**src/rtl/uart_tx_fifo.sv**
```systemverilog
`default_nettype none
// ============================================================================
// Module   : uart_tx_fifo
// Purpose  : Byte FIFO plus launch sequencer in front of a UART transmitter.
//            The host can burst up to DEPTH bytes. The sequencer hands them one
//            at a time to the TX path through the tx_data / tx_data_valid /
//            tx_busy / tx_done handshake.
// Ports    : clk_i            - system clock, rising edge
//            rst_ni           - asynchronous active-low reset
//            wr_data_i        - host byte to enqueue
//            wr_en_i          - enqueue strobe
//            full_o / empty_o - registered occupancy flags
//            count_o          - bytes stored, 0..DEPTH
//            overflow_o       - 1-cycle pulse, a write was dropped while full
//            tx_data_o        - last launched byte, held until the next launch
//            tx_data_valid_o  - 1-cycle launch pulse to the transmitter
//            tx_busy_i        - transmitter is shifting a frame
//            tx_done_i        - transmitter end-of-frame pulse
// Revision : 1.0 - initial release
// ============================================================================
module uart_tx_fifo #(
  parameter int DEPTH  = 16,
  parameter int ADDR_W = 4
) (
  input  logic              clk_i,
  input  logic              rst_ni,
  input  logic [7:0]        wr_data_i,
  input  logic              wr_en_i,
  output logic              full_o,
  output logic              empty_o,
  output logic [ADDR_W:0]   count_o,
  output logic              overflow_o,
  output logic [7:0]        tx_data_o,
  output logic              tx_data_valid_o,
  input  logic              tx_busy_i,
  input  logic              tx_done_i
);

  localparam logic [ADDR_W:0]   c_full_count = (ADDR_W+1)'(DEPTH);
  localparam logic [ADDR_W:0]   c_cnt_one    = (ADDR_W+1)'(1);
  localparam logic [ADDR_W-1:0] c_ptr_one    = ADDR_W'(1);

  typedef enum logic [1:0] {
    ST_IDLE      = 2'd0,
    ST_WAIT_BUSY = 2'd1,
    ST_WAIT_DONE = 2'd2
  } state_e;

  state_e              state_q;
  logic [7:0]          mem_q [DEPTH];
  logic [ADDR_W-1:0]   wr_ptr_q, wr_ptr_d;
  logic [ADDR_W-1:0]   rd_ptr_q, rd_ptr_d;
  logic [ADDR_W:0]     count_q, count_d;
  logic                full_q, empty_q, overflow_q;
  logic [7:0]          tx_data_q;
  logic                tx_data_valid_q;
  logic                do_push, do_pop;

  // full is the registered flag, so a pop in the same cycle never makes room.
  // A pop only happens on a launch out of IDLE, which also keeps a single
  // byte outstanding at the transmitter.
  always_comb begin
    do_push  = wr_en_i && !full_q;
    do_pop   = (state_q == ST_IDLE) && !empty_q && !tx_busy_i;
    wr_ptr_d = do_push ? wr_ptr_q + c_ptr_one : wr_ptr_q;
    rd_ptr_d = do_pop  ? rd_ptr_q + c_ptr_one : rd_ptr_q;
    count_d  = count_q;
    case ({do_push, do_pop})
      2'b10:   count_d = count_q + c_cnt_one;
      2'b01:   count_d = count_q - c_cnt_one;
      default: count_d = count_q;
    endcase
  end

  // Storage has no reset; contents are only read after being written.
  always_ff @(posedge clk_i) begin
    if (do_push) begin
      mem_q[wr_ptr_q] <= wr_data_i;
    end
  end

  always_ff @(posedge clk_i or negedge rst_ni) begin
    if (!rst_ni) begin
      state_q         <= ST_IDLE;
      wr_ptr_q        <= '0;
      rd_ptr_q        <= '0;
      count_q         <= '0;
      full_q          <= 1'b0;
      empty_q         <= 1'b1;
      overflow_q      <= 1'b0;
      tx_data_q       <= 8'h00;
      tx_data_valid_q <= 1'b0;
    end else begin
      wr_ptr_q        <= wr_ptr_d;
      rd_ptr_q        <= rd_ptr_d;
      count_q         <= count_d;
      full_q          <= (count_d == c_full_count);
      empty_q         <= (count_d == '0);
      overflow_q      <= wr_en_i && full_q;
      tx_data_valid_q <= 1'b0;

      case (state_q)
        ST_IDLE: begin
          if (do_pop) begin
            tx_data_q       <= mem_q[rd_ptr_q];
            tx_data_valid_q <= 1'b1;
            state_q         <= ST_WAIT_BUSY;
          end
        end
        // A very short frame may finish before busy is ever seen high.
        ST_WAIT_BUSY: begin
          if (tx_done_i) begin
            state_q <= ST_IDLE;
          end else if (tx_busy_i) begin
            state_q <= ST_WAIT_DONE;
          end
        end
        ST_WAIT_DONE: begin
          if (tx_done_i) begin
            state_q <= ST_IDLE;
          end
        end
        default: state_q <= ST_IDLE;
      endcase
    end
  end

  assign full_o          = full_q;
  assign empty_o         = empty_q;
  assign count_o         = count_q;
  assign overflow_o      = overflow_q;
  assign tx_data_o       = tx_data_q;
  assign tx_data_valid_o = tx_data_valid_q;

endmodule
`default_nettype wire

```
**config.mk**
```make
export PLATFORM = ihp-sg13g2
export DESIGN_NAME = uart_tx_fifo
export DESIGN_NICKNAME = d
export VERILOG_FILES = /design/src/rtl/uart_tx_fifo.sv
export SDC_FILE = /design/constraint.sdc
export NUM_CORES = 1
export LEC_CHECK = 0
export BUFFER_PORTS_ARGS = -buffer_cell sg13g2_buf_2
export CAP_MARGIN = 20
export CELL_PAD_IN_SITES_DETAIL_PLACEMENT = 1
export CELL_PAD_IN_SITES_GLOBAL_PLACEMENT = 2
export CORE_AREA = 18 18 181 224
export CTS_CLUSTER_SIZE = 4
export DETAILED_ROUTE_END_ITERATION = 7
export DIE_AREA = 0 0 199 242
export PLACE_DENSITY = 0.74
export SLEW_MARGIN = 5
export SYNTH_ARGS = -nofsm -noshare
export SYNTH_HDL_FRONTEND = slang
export SYNTH_SLANG_ARGS = --single-unit
export TNS_END_PERCENT = 50
```
**constraint.sdc**
```tcl
create_clock -name clk_i -period 1.2 [get_ports clk_i]
set_clock_uncertainty 0.1 [all_clocks]
set_input_delay 0.06 -clock clk_i [delete_from_list [all_inputs] [get_ports clk_i]]
set_output_delay 0.06 -clock clk_i [all_outputs]
set_load 0.02 [all_outputs]
```
==> results of run 1 <==
cells in the mapped netlist (all sizes together):
| library cell | n |
|---|---|
| a21o | 1 |
| a21oi | 5 |
| a22oi | 9 |
| and2 | 4 |
| and3 | 1 |
| buf | 52 |
| dfrbpq | 155 |
| inv | 9 |
| mux2 | 139 |
| mux4 | 30 |
| nand2 | 8 |
| nand2b | 5 |
| nand3 | 6 |
| nand3b | 3 |
| nand4 | 8 |
| nor2 | 12 |
| nor2b | 10 |
| nor3 | 6 |
| nor4 | 4 |
| o21ai | 17 |
| or2 | 1 |
| or3 | 1 |
| tiehi | 1 |
| xnor2 | 12 |
| xor2 | 1 |
layer usage:
metal | track usage [%] | wire length (um)
Metal2 | 19.4 | 14800
Metal5 | 0 | 0
Metal3 | 10.4 | 10000
Metal4 | 0.0183 | 371
metrics by stage:
step	hold WS (ps)	worst slack, ps
CTS	-2.08	-70.6
global route	22.9	-136
detailed placement	87.0	-110
finish	15.5	-47.5
global placement	81.0	-65.8
floorplan	12.7	0.851
power breakdown:
group / switching [mW] / internal [mW]
Clock: 1.74 / 3.96
Sequential: 1.00 / 10.4
Combinational: 2.28 / 3.64
Total: 5.02 / 18.0
cell type report:
cell class	count	share of cell area [%]
clock inverter	5	0.163
inverter	9	0.326
sequential	155	45.5
multi-input combinational	283	29.1
tie	128	5.57
clock buffer	49	9.01
timing repair buffer	139	10.3
kinds of logic (layout without fill, tap and decap cells):
logic type	Yosys count	in the layout	share of synthesized area [%]
muxes	169	169	28.1
DFF	155	155	58.2
and+or+nand+nor	69	69	5.11
buffers and inverters	61	202	4.66
AOI/OAI and AO/OA	32	32	2.38
xor gates and xnor gates	13	13	1.45
other	1	128	0.0557
final timing paths:
path / from / end / slack [ps] / depth (start not counted)
min in group asynchronous: rst_ni / count_o[4] / 210 / 2
min reg2reg: tx_data_o[0] / tx_data_o[0] / 220 / 1
max in group asynchronous: rst_ni / tx_data_o[3] / 480 / 3
max reg2reg: full_o / mem_q[2][5] / -50 / 7
max: full_o / mem_q[2][5] / -50 / 7
min: wr_en_i / wr_ptr_q[0] / 20 / 5
sequential cells by signal, indices dropped and copies added (netlist names):
| signal | count |
|---|---|
| count_o | 5 |
| tx_data_o | 8 |
| overflow_o | 1 |
| empty_o | 1 |
| wr_ptr_q | 4 |
| state_q | 2 |
| full_o | 1 |
| tx_data_valid_o | 1 |
| mem_q | 128 |
| rd_ptr_q | 4 |
worst reg2reg max path: stages (launching register included):
cell and delay, ps:
dfrbpq_1 180, nor2b_2 120, buf_2 120, nand3_1 90
buf_4 110, or3_1 170, buf_8 110, mux2_1 140
timing repair:
item	in CTS	in global routing
resized for setup	13	21
setup buffers	4	5
hold buffers	13	0
endpoints found under the hold margin	122	0
endpoints found under the setup margin	126	139
pin swaps	3	13
==> results.py, run 1 <==
metrics = {
    "status": {
        "status": "complete, but fails checks",
        "violations": "max-fanout violations, negative setup slack",
    },
    "clock_network": {
        "cts_tree": "built",
        "clkLatencyLatePin_ps": 370,
        "cts_sinks": 155,
        "root_buffer": "buf_8",
        "clk_pin_slew_worst_paths_ps": 20,
        "htreeDepth": 5,
        "clk_path_buf_depth": 3,
        "cts_made_buffers": 49,
    },
    "sta": {
        "finalSetupViolations": 64,
        "slew_headroom_pct": 90.6,
        "setup-tns-final_ps": -1060,
        "min_period_ps": 1250,
        "hold_viol": 0,
        "drv_slew": 0,
        "tightest_slew_ps": 237,
        "fin_crit_sh_pct": 104,
        "worst_slack_ps": -47.5,
        "fanout_violations": 1,
        "rsz0062_at_grt": "true",
        "fmax_ghz": 0.802,
    },
    "floorplan": {
        "dieArea_um2": 48200,
        "nWellTaps": 0,
        "core_area_um2": 33200,
        "start_util_pct": 39.3,
        "core.rowCount": 54,
        "ios": 30,
        "dieWidth_um": 199,
        "die_h_um": 242,
    },
    "global_routing": {
        "grt.total_usage_pct": 7.20,
        "grt_pass1_vias": 5102,
        "antenna_found_initial": 0,
        "grt_max_degree": 17,
        "grt_pass1_wl_um": 38400,
        "overflow": 0,
    },
    "setup_path": {
        "worst_ep_required_time_ps": 1350,
        "slowest_delay_ps": 180,
        "worst_ep_arrival_time_ps": 1400,
        "start_kind": "flop",
        "path_class": "flop to flop",
        "crit_path_max_fanout": 8,
        "critPathBufInv": 3,
        "path_cells": "nor2b_2 > buf_2 > nand3_1 > buf_4 > or3_1 > buf_8 > mux2_1",
        "slowest_stage": "dfrbpq_1",
        "end_kind": "flop",
        "critical-path-top-delay-family": "simple AND/OR/NAND/NOR gates",
    },
    "synth": {
        "synth_top_area_cell": "dfrbpq_1",
        "yosysWarnings": 1,
        "avgSynthCellArea_um2": 26.1,
        "synthTopCellsByArea": "dfrbpq_1 58%, mux2_1 19%, mux4_1 8.8%",
        "synth_area_um2": 13000,
        "ys_ff_latch": 155,
        "netlist_instances": 500,
        "yosysSeqAreaShare_pct": 58.2,
        "synth_top_area_share_pct": 58.2,
        "yosysUniqueCellTypes": 34,
    },
    "finish": {
        "final_nets": 778,
        "stdcell_area_um2": 16700,
        "fillerInstances": 1986,
        "instances_no_fill": 768,
        "multi_input_area_um2": 4860,
        "seq_area_um2": 7600,
        "insertedDiodeCount": 0,
        "fin_util_pct": 50.2,
        "final_common_cell": "dfrbpq_1",
        "syn2layout_area_growth_pct": 28.0,
        "final_cell_mix": "154 x dfrbpq_1, 138 x mux2_1, 128 x tiehi, 61 x buf_8, 46 x buf_1",
        "drive_above_1_share_pct": 19.1,
    },
    "worst_hold_path": {
        "hold_path.class": "input port to flop",
    },
    "place": {
        "io_buffers": 29,
        "place_area_um2": 14700,
        "place_hpwl_um": 18500,
        "dp_cells": 693,
        "place.gp.congestion": 0.452,
    },
    "detailed_routing": {
        "first_pass_iters": 4,
        "route.detailed.drc": 0,
        "wirelength_um": 25200,
        "vias_per_cell": 5.89,
        "drt_iter0_drc": 138,
        "vias": 4523,
        "antenna_left": 0,
        "avgRoutedWirePerCell_um": 32.8,
    },
    "pwr": {
        "p_leak_nw": 1110,
        "powerDensity_nw_per_um2": 1380,
        "power_mw": 23.0,
        "vdd_drop_max_mv": 21.6,
    },
    "run": {
        "max_cap_violations": 0,
    },
}
(Power assumes the default switching activity.)
==> inputs of run 2 (changes only) <==
--- a/config.mk
+++ b/config.mk
@@ -9,11 +9,11 @@
 export CAP_MARGIN = 20
 export CELL_PAD_IN_SITES_DETAIL_PLACEMENT = 1
 export CELL_PAD_IN_SITES_GLOBAL_PLACEMENT = 2
-export CORE_AREA = 18 18 181 224
+export CORE_AREA = 18 18 183 227
 export CTS_CLUSTER_SIZE = 4
 export DETAILED_ROUTE_END_ITERATION = 7
-export DIE_AREA = 0 0 199 242
-export PLACE_DENSITY = 0.74
+export DIE_AREA = 0 0 201 245
+export PLACE_DENSITY = 0.72
 export SLEW_MARGIN = 5
 export SYNTH_ARGS = -nofsm -noshare
 export SYNTH_HDL_FRONTEND = slang
==> run 2 against run 1 <==
The flow still finishes with violations (max-fanout violations, negative setup slack). Count of clock-buffer cells in the layout unchanged. Sequential power about the same. Sequential cell count unchanged. Hold slack improved by 150 ps. Critical path depth increased by 2. Via count increased by 3.3%. Global-route usage about the same.
==> results.py, run 2 (synthesis results as in run 1) <==
metrics = {
    "setup_path": {
        "worst_ep_required_time_ps": 1350,
        "crit-reg2reg-launch": "full_o",
        "crit_path_max_fanout": 5,
        "worst_ep_arrival_time_ps": 1460,
        "start_kind": "flop",
        "path_class": "flop to flop",
        "end_kind": "flop",
        "cp-startpoint": "full_o",
        "r2r_slack_ps": -110,
        "r2r_cells": 9,
        "r2r-end": "mem_q[8][3]",
    },
    "sta": {
        "fanout_violations": 1,
        "setup-tns-final_ps": -3450,
        "drv_slew": 0,
        "worst_slack_ps": -106,
        "tightest_slew_ps": 271,
        "min_period_ps": 1310,
        "rsz0062_at_grt": "true",
        "finalSetupViolations": 90,
        "fmax_ghz": 0.766,
        "slew_headroom_pct": 89.2,
        "hold_viol": 0,
        "fin_crit_sh_pct": 109,
    },
    "pwr": {
        "powerDensity_nw_per_um2": 1370,
        "vdd_drop_max_mv": 24.4,
        "p_leak_nw": 1160,
        "power_mw": 23.3,
    },
    "finish": {
        "final_nets": 789,
        "final_common_cell": "dfrbpq_1",
        "insertedDiodeCount": 0,
        "final_cell_mix": "153 x dfrbpq_1, 139 x mux2_1, 128 x tiehi, 64 x buf_8, 51 x buf_1",
        "drive_above_1_share_pct": 20.4,
        "syn2layout_area_growth_pct": 30.9,
        "stdcell_area_um2": 17100,
        "regMostFlops": "mem_q",
        "largest_reg_flops": 128,
    },
    "place": {
        "dp_slack_ps": -143,
        "place_hpwl_um": 18600,
        "place.gp.congestion": 0.455,
        "place_area_um2": 14700,
        "io_buffers": 29,
    },
    "worst_hold_path": {
        "worstHoldPathCells": 4,
        "hold_path.class": "input port to flop",
        "holdPathEnd": "state_q[0]",
        "worstHoldStart": "tx_busy_i",
    },
    "floorplan": {
        "core_area_um2": 34200,
        "ios": 30,
        "die_h_um": 245,
        "core.rowCount": 55,
        "dieWidth_um": 201,
        "dieArea_um2": 49200,
        "nWellTaps": 0,
        "start_util_pct": 38.1,
    },
    "clock_network": {
        "clk_pin_slew_worst_paths_ps": 30,
        "cts_sinks": 155,
        "root_buffer": "buf_8",
        "cts_tree": "built",
        "htreeDepth": 5,
        "clk_path_buf_depth": 3,
        "clkLatencyLatePin_ps": 370,
        "cts_made_buffers": 49,
    },
    "global_routing": {
        "grt_pass1_wl_um": 39300,
        "grt_max_degree": 17,
        "grt_pass1_vias": 5172,
        "overflow": 0,
        "antenna_found_initial": 0,
        "grt.total_usage_pct": 7.19,
    },
    "status": {
        "violations": "max-fanout violations, negative setup slack",
        "status": "complete, but fails checks",
    },
    "detailed_routing": {
        "avgRoutedWirePerCell_um": 34.2,
        "wirelength_um": 26600,
        "vias_per_cell": 6.00,
        "antenna_left": 0,
        "vias": 4671,
        "first_pass_iters": 4,
        "route.detailed.drc": 0,
        "drt_iter0_drc": 237,
    },
    "run": {
        "max_cap_violations": 0,
    },
}
==> run 2: cell types whose count changed in the layout (fill, tap and decap cells not counted), moves of 2 or more <==
cell	before	now
nor3_2	1	4
buf_2	44	41
dlygate4sd3_1	13	16
buf_1	46	51
buf_4	8	6
nor3_1	5	2
buf_16	16	21
buf_8	61	64
==> run 2: area by class of cell <==
type | instances | area [um2]
Clock buffer | 49 | 1500
Timing Repair Buffer | 150 | 2050
Sequential cell | 155 | 7600
Clock inverter | 5 | 27.2
Tie cell | 128 | 929
Inverter | 9 | 54.4
Fill cell | 2042 | 17200
Multi-Input combinational cell | 283 | 4910
==> run 2: worst max-delay path: stages, from the launching register on <==
cell	delay, ps
dfrbpq_1	180
nor2b_2	90
buf_1	110
nand2_2	80
buf_2	100
buf_8	80
nor3_2	100
buf_2	110
buf_8	80
mux2_1	160
==> run 2: power by group <==
part	total, mW	internal, mW	switching (mW)
combinational	6.18	3.81	2.37
sequential	11.4	10.4	1.02
clock	5.73	3.96	1.77
total	23.3	18.2	5.15
==> run 2: timing repair <==
action / in CTS / in global routing
endpoints found under the hold margin: 110 / 0
gates cloned: 0 / 0
setup endpoints to repair: 100 / 143
pin swaps: 6 / 17
setup buffers: 9 / 15
hold buffers: 16 / 0
resized for setup: 27 / 30
==> run 2: metal layers <==
metal / vias up / GRT usage (%) / wire [um]
Metal1: 2392 / - / -
Metal2: 2219 / 18.7 / 15600
Metal3: 60 / 10.6 / 10500
Metal4: 0 / 0.181 / 508
Metal5: - / 0 / 0
==> run 2: metrics by stage <==
step,util (%),cells,hold WS [ps]
2_1_floorplan,-,627,12.7
3_3_place_gp,42.9,686,81.3
3_5_place_dp,42.9,686,87.7
4_1_cts,48.9,765,153
5_1_grt,49.9,779,141
6_report,49.9,779,167
==> run 2: worst max path at each step <==
stage                         endpoint  slack (ps)  depth (start not counted)
after CTS                  mem_q[2][4]         -70                          7
after global placement     mem_q[1][2]        -120                          5
final                      mem_q[8][3]        -110                          9
after detailed placement   mem_q[0][1]        -140                          6
after global routing      mem_q[11][4]        -180                          7
after floorplan           mem_q[15][0]         0.9                          6
==> inputs of run 3 (changes only) <==
--- a/config.mk
+++ b/config.mk
@@ -14,6 +14,7 @@
 export DETAILED_ROUTE_END_ITERATION = 7
 export DIE_AREA = 0 0 201 245
 export PLACE_DENSITY = 0.72
+export REMOVE_ABC_BUFFERS = 1
 export SLEW_MARGIN = 5
 export SYNTH_ARGS = -nofsm -noshare
 export SYNTH_HDL_FRONTEND = slang
==> run 3 against run 2 <==
The run still ends with max-fanout violations, negative setup slack unresolved. Sequential cell count stayed put. First-iteration DRC count decreased by 5.9%. Die area did not move. Clock power barely moved. Global-route usage is 0.11 points lower. Critical path type unchanged. Largest cell class unchanged.
==> results.py, run 3 (synthesis results as in run 1) <==
metrics = {
    "status": {
        "status": "complete, but fails checks",
        "violations": "max-fanout violations, negative setup slack",
    },
    "detailed_routing": {
        "wirelength_um": 25900,
        "antenna_left": 0,
        "first_pass_iters": 4,
        "vias": 4671,
        "drt_iter0_drc": 223,
        "route.detailed.drc": 0,
        "vias_per_cell": 5.97,
        "avgRoutedWirePerCell_um": 33.0,
    },
    "sta": {
        "hold_viol": 0,
        "fmax_ghz": 0.792,
        "rsz0062_at_grt": "true",
        "finalSetupViolations": 35,
        "worst_slack_ps": -63.4,
        "fin_crit_sh_pct": 105,
        "hold_slack_ps": 17.8,
        "tightest_slew_ps": 252,
        "fanout_violations": 1,
        "slew_headroom_pct": 90.0,
        "drv_slew": 0,
        "min_period_ps": 1260,
    },
    "global_routing": {
        "grt_max_degree": 17,
        "overflow": 0,
        "antenna_found_initial": 0,
        "grt.total_usage_pct": 7.08,
        "grt_pass1_wl_um": 39200,
        "grt_pass1_vias": 5123,
    },
    "setup_path": {
        "r2r_slack_ps": -60,
        "r2r_cells": 8,
        "slowest_stage": "dfrbpq_2",
        "start_kind": "flop",
        "worst_ep_arrival_time_ps": 1410,
        "worst-path-stages": 8,
        "end_kind": "flop",
        "critPathBufInv": 4,
        "crit_top_cell": "buf_2",
        "crit-reg2reg-launch": "full_o",
        "crit_path_max_fanout": 8,
        "critical-path-top-delay-family": "buffers and inverters",
        "path_cells": "nor2b_2 > buf_2 > nand3_1 > buf_2 > buf_2 > nor2_2 > buf_8 > mux2_1",
        "slowest_delay_ps": 180,
        "path_class": "flop to flop",
        "worst_ep_required_time_ps": 1350,
        "r2r-end": "mem_q[11][7]",
    },
    "finish": {
        "final_nets": 793,
        "instances_no_fill": 783,
        "stdcell_area_um2": 17000,
        "insertedDiodeCount": 0,
        "regMostFlops": "mem_q",
        "fin_util_pct": 49.5,
        "drive_above_1_share_pct": 20.7,
        "fillerInstances": 2069,
        "syn2layout_area_growth_pct": 30.0,
        "final_common_cell": "dfrbpq_1",
        "final_cell_mix": "152 x dfrbpq_1, 136 x mux2_1, 128 x tiehi, 59 x buf_8, 59 x buf_1",
        "largest_reg_flops": 128,
    },
    "worst_hold_path": {
        "holdPathEnd": "wr_ptr_q[0]",
        "worstHoldPathCells": 5,
        "hold_path.class": "input port to flop",
        "worstHoldStart": "wr_en_i",
    },
    "clock_network": {
        "clkLatencyLatePin_ps": 380,
        "cts_made_buffers": 49,
        "cts_tree": "built",
        "clk_pin_slew_worst_paths_ps": 20,
        "clk_path_buf_depth": 3,
        "cts_sinks": 155,
        "htreeDepth": 5,
        "root_buffer": "buf_8",
    },
    "floorplan": {
        "dieArea_um2": 49200,
        "die_h_um": 245,
        "nWellTaps": 0,
        "core.rowCount": 55,
        "dieWidth_um": 201,
        "start_util_pct": 38.1,
        "core_area_um2": 34200,
        "ios": 30,
    },
    "pwr": {
        "pwr-share-seq_pct": 48.8,
        "vdd_drop_max_mv": 8.59,
        "p_comb_share_pct": 26.8,
        "p_leak_nw": 1150,
        "netSwitchingPower_mw": 5.15,
        "powerDensity_nw_per_um2": 1380,
        "clkPwrFrac_pct": 24.4,
        "p_int_mw": 18.3,
        "p_sw_share_pct": 22.0,
    },
    "place": {
        "io_buffers": 29,
        "place.gp.congestion": 0.449,
        "place_hpwl_um": 18300,
        "dp_cells": 689,
        "place_area_um2": 14700,
    },
    "run": {
        "max_cap_violations": 0,
    },
}
## run 3: cell count changes in the layout (fill, tap and decap cells not counted), sizes merged
cell	delta
buf	+7
dlygate4sd3	-3
## run 3: cell type report
cell class / instances / area [um2] / share of cell area (%)
clock buffer: 49 / 1500 / 8.87
clock inverter: 5 / 27.2 / 0.161
inverter: 9 / 54.4 / 0.321
multi-input combinational: 283 / 4910 / 28.9
sequential: 155 / 7600 / 44.8
tie: 128 / 929 / 5.48
timing repair buffer: 154 / 1930 / 11.4
## run 3: timing repair
| item | in CTS | in global routing |
|---|---|---|
| setup endpoints to repair | 110 | 115 |
| resized for setup | 16 | 40 |
| cloned | 0 | 0 |
| endpoints found under the hold margin | 103 | 2 |
| hold buffers | 13 | 1 |
| setup buffers | 12 | 20 |
| pin swaps | 4 | 17 |
## run 3: routing by layer
metal | vias to the layer above | global-route usage [%] | wire length, um
Metal5 | - | 0 | 0
Metal4 | 0 | 0 | 428
Metal3 | 55 | 10.4 | 10100
Metal2 | 2208 | 18.6 | 15400
Metal1 | 2408 | - | -
## run 3: how the worst max path moves through the flow
stage	startpoint	end	slack (ps)
2_1_floorplan	rd_ptr_q[0]	tx_data_o[1]	-590
3_3_place_gp	wr_en_i	mem_q[4][5]	-130
3_5_place_dp	wr_en_i	mem_q[4][1]	-150
4_1_cts	full_o	mem_q[1][1]	-50
5_1_grt	full_o	mem_q[11][7]	-140
6_report	full_o	mem_q[11][7]	-60
## run 3: worst reg2reg max path: cells and delay by family, from the launching register on
kind | cells | stage delay (ps)
simple gates | 3 | 280
flops | 1 | 180
buf+inv | 4 | 420
mux | 1 | 160
## run 3: stage by stage
stage	power (mW)	worst slack [ps]	TNS, ps
6_report	23.4	-63.4	-793
5_1_grt	24.4	-140	-7220
4_1_cts	23.1	-54.9	-1550
3_5_place_dp	17.2	-154	-4450
3_3_place_gp	17.0	-132	-3300
2_1_floorplan	15.2	-591	-26910
## run 3: power groups by stage
stage	clock, mW	sequential, mW	combinational (mW)
2_1_floorplan	0	11.5	3.69
3_3_place_gp	0	11.4	5.62
3_5_place_dp	0	11.5	5.71
4_1_cts	5.77	11.4	5.89
5_1_grt	6.00	11.6	6.76
6_report	5.71	11.4	6.28
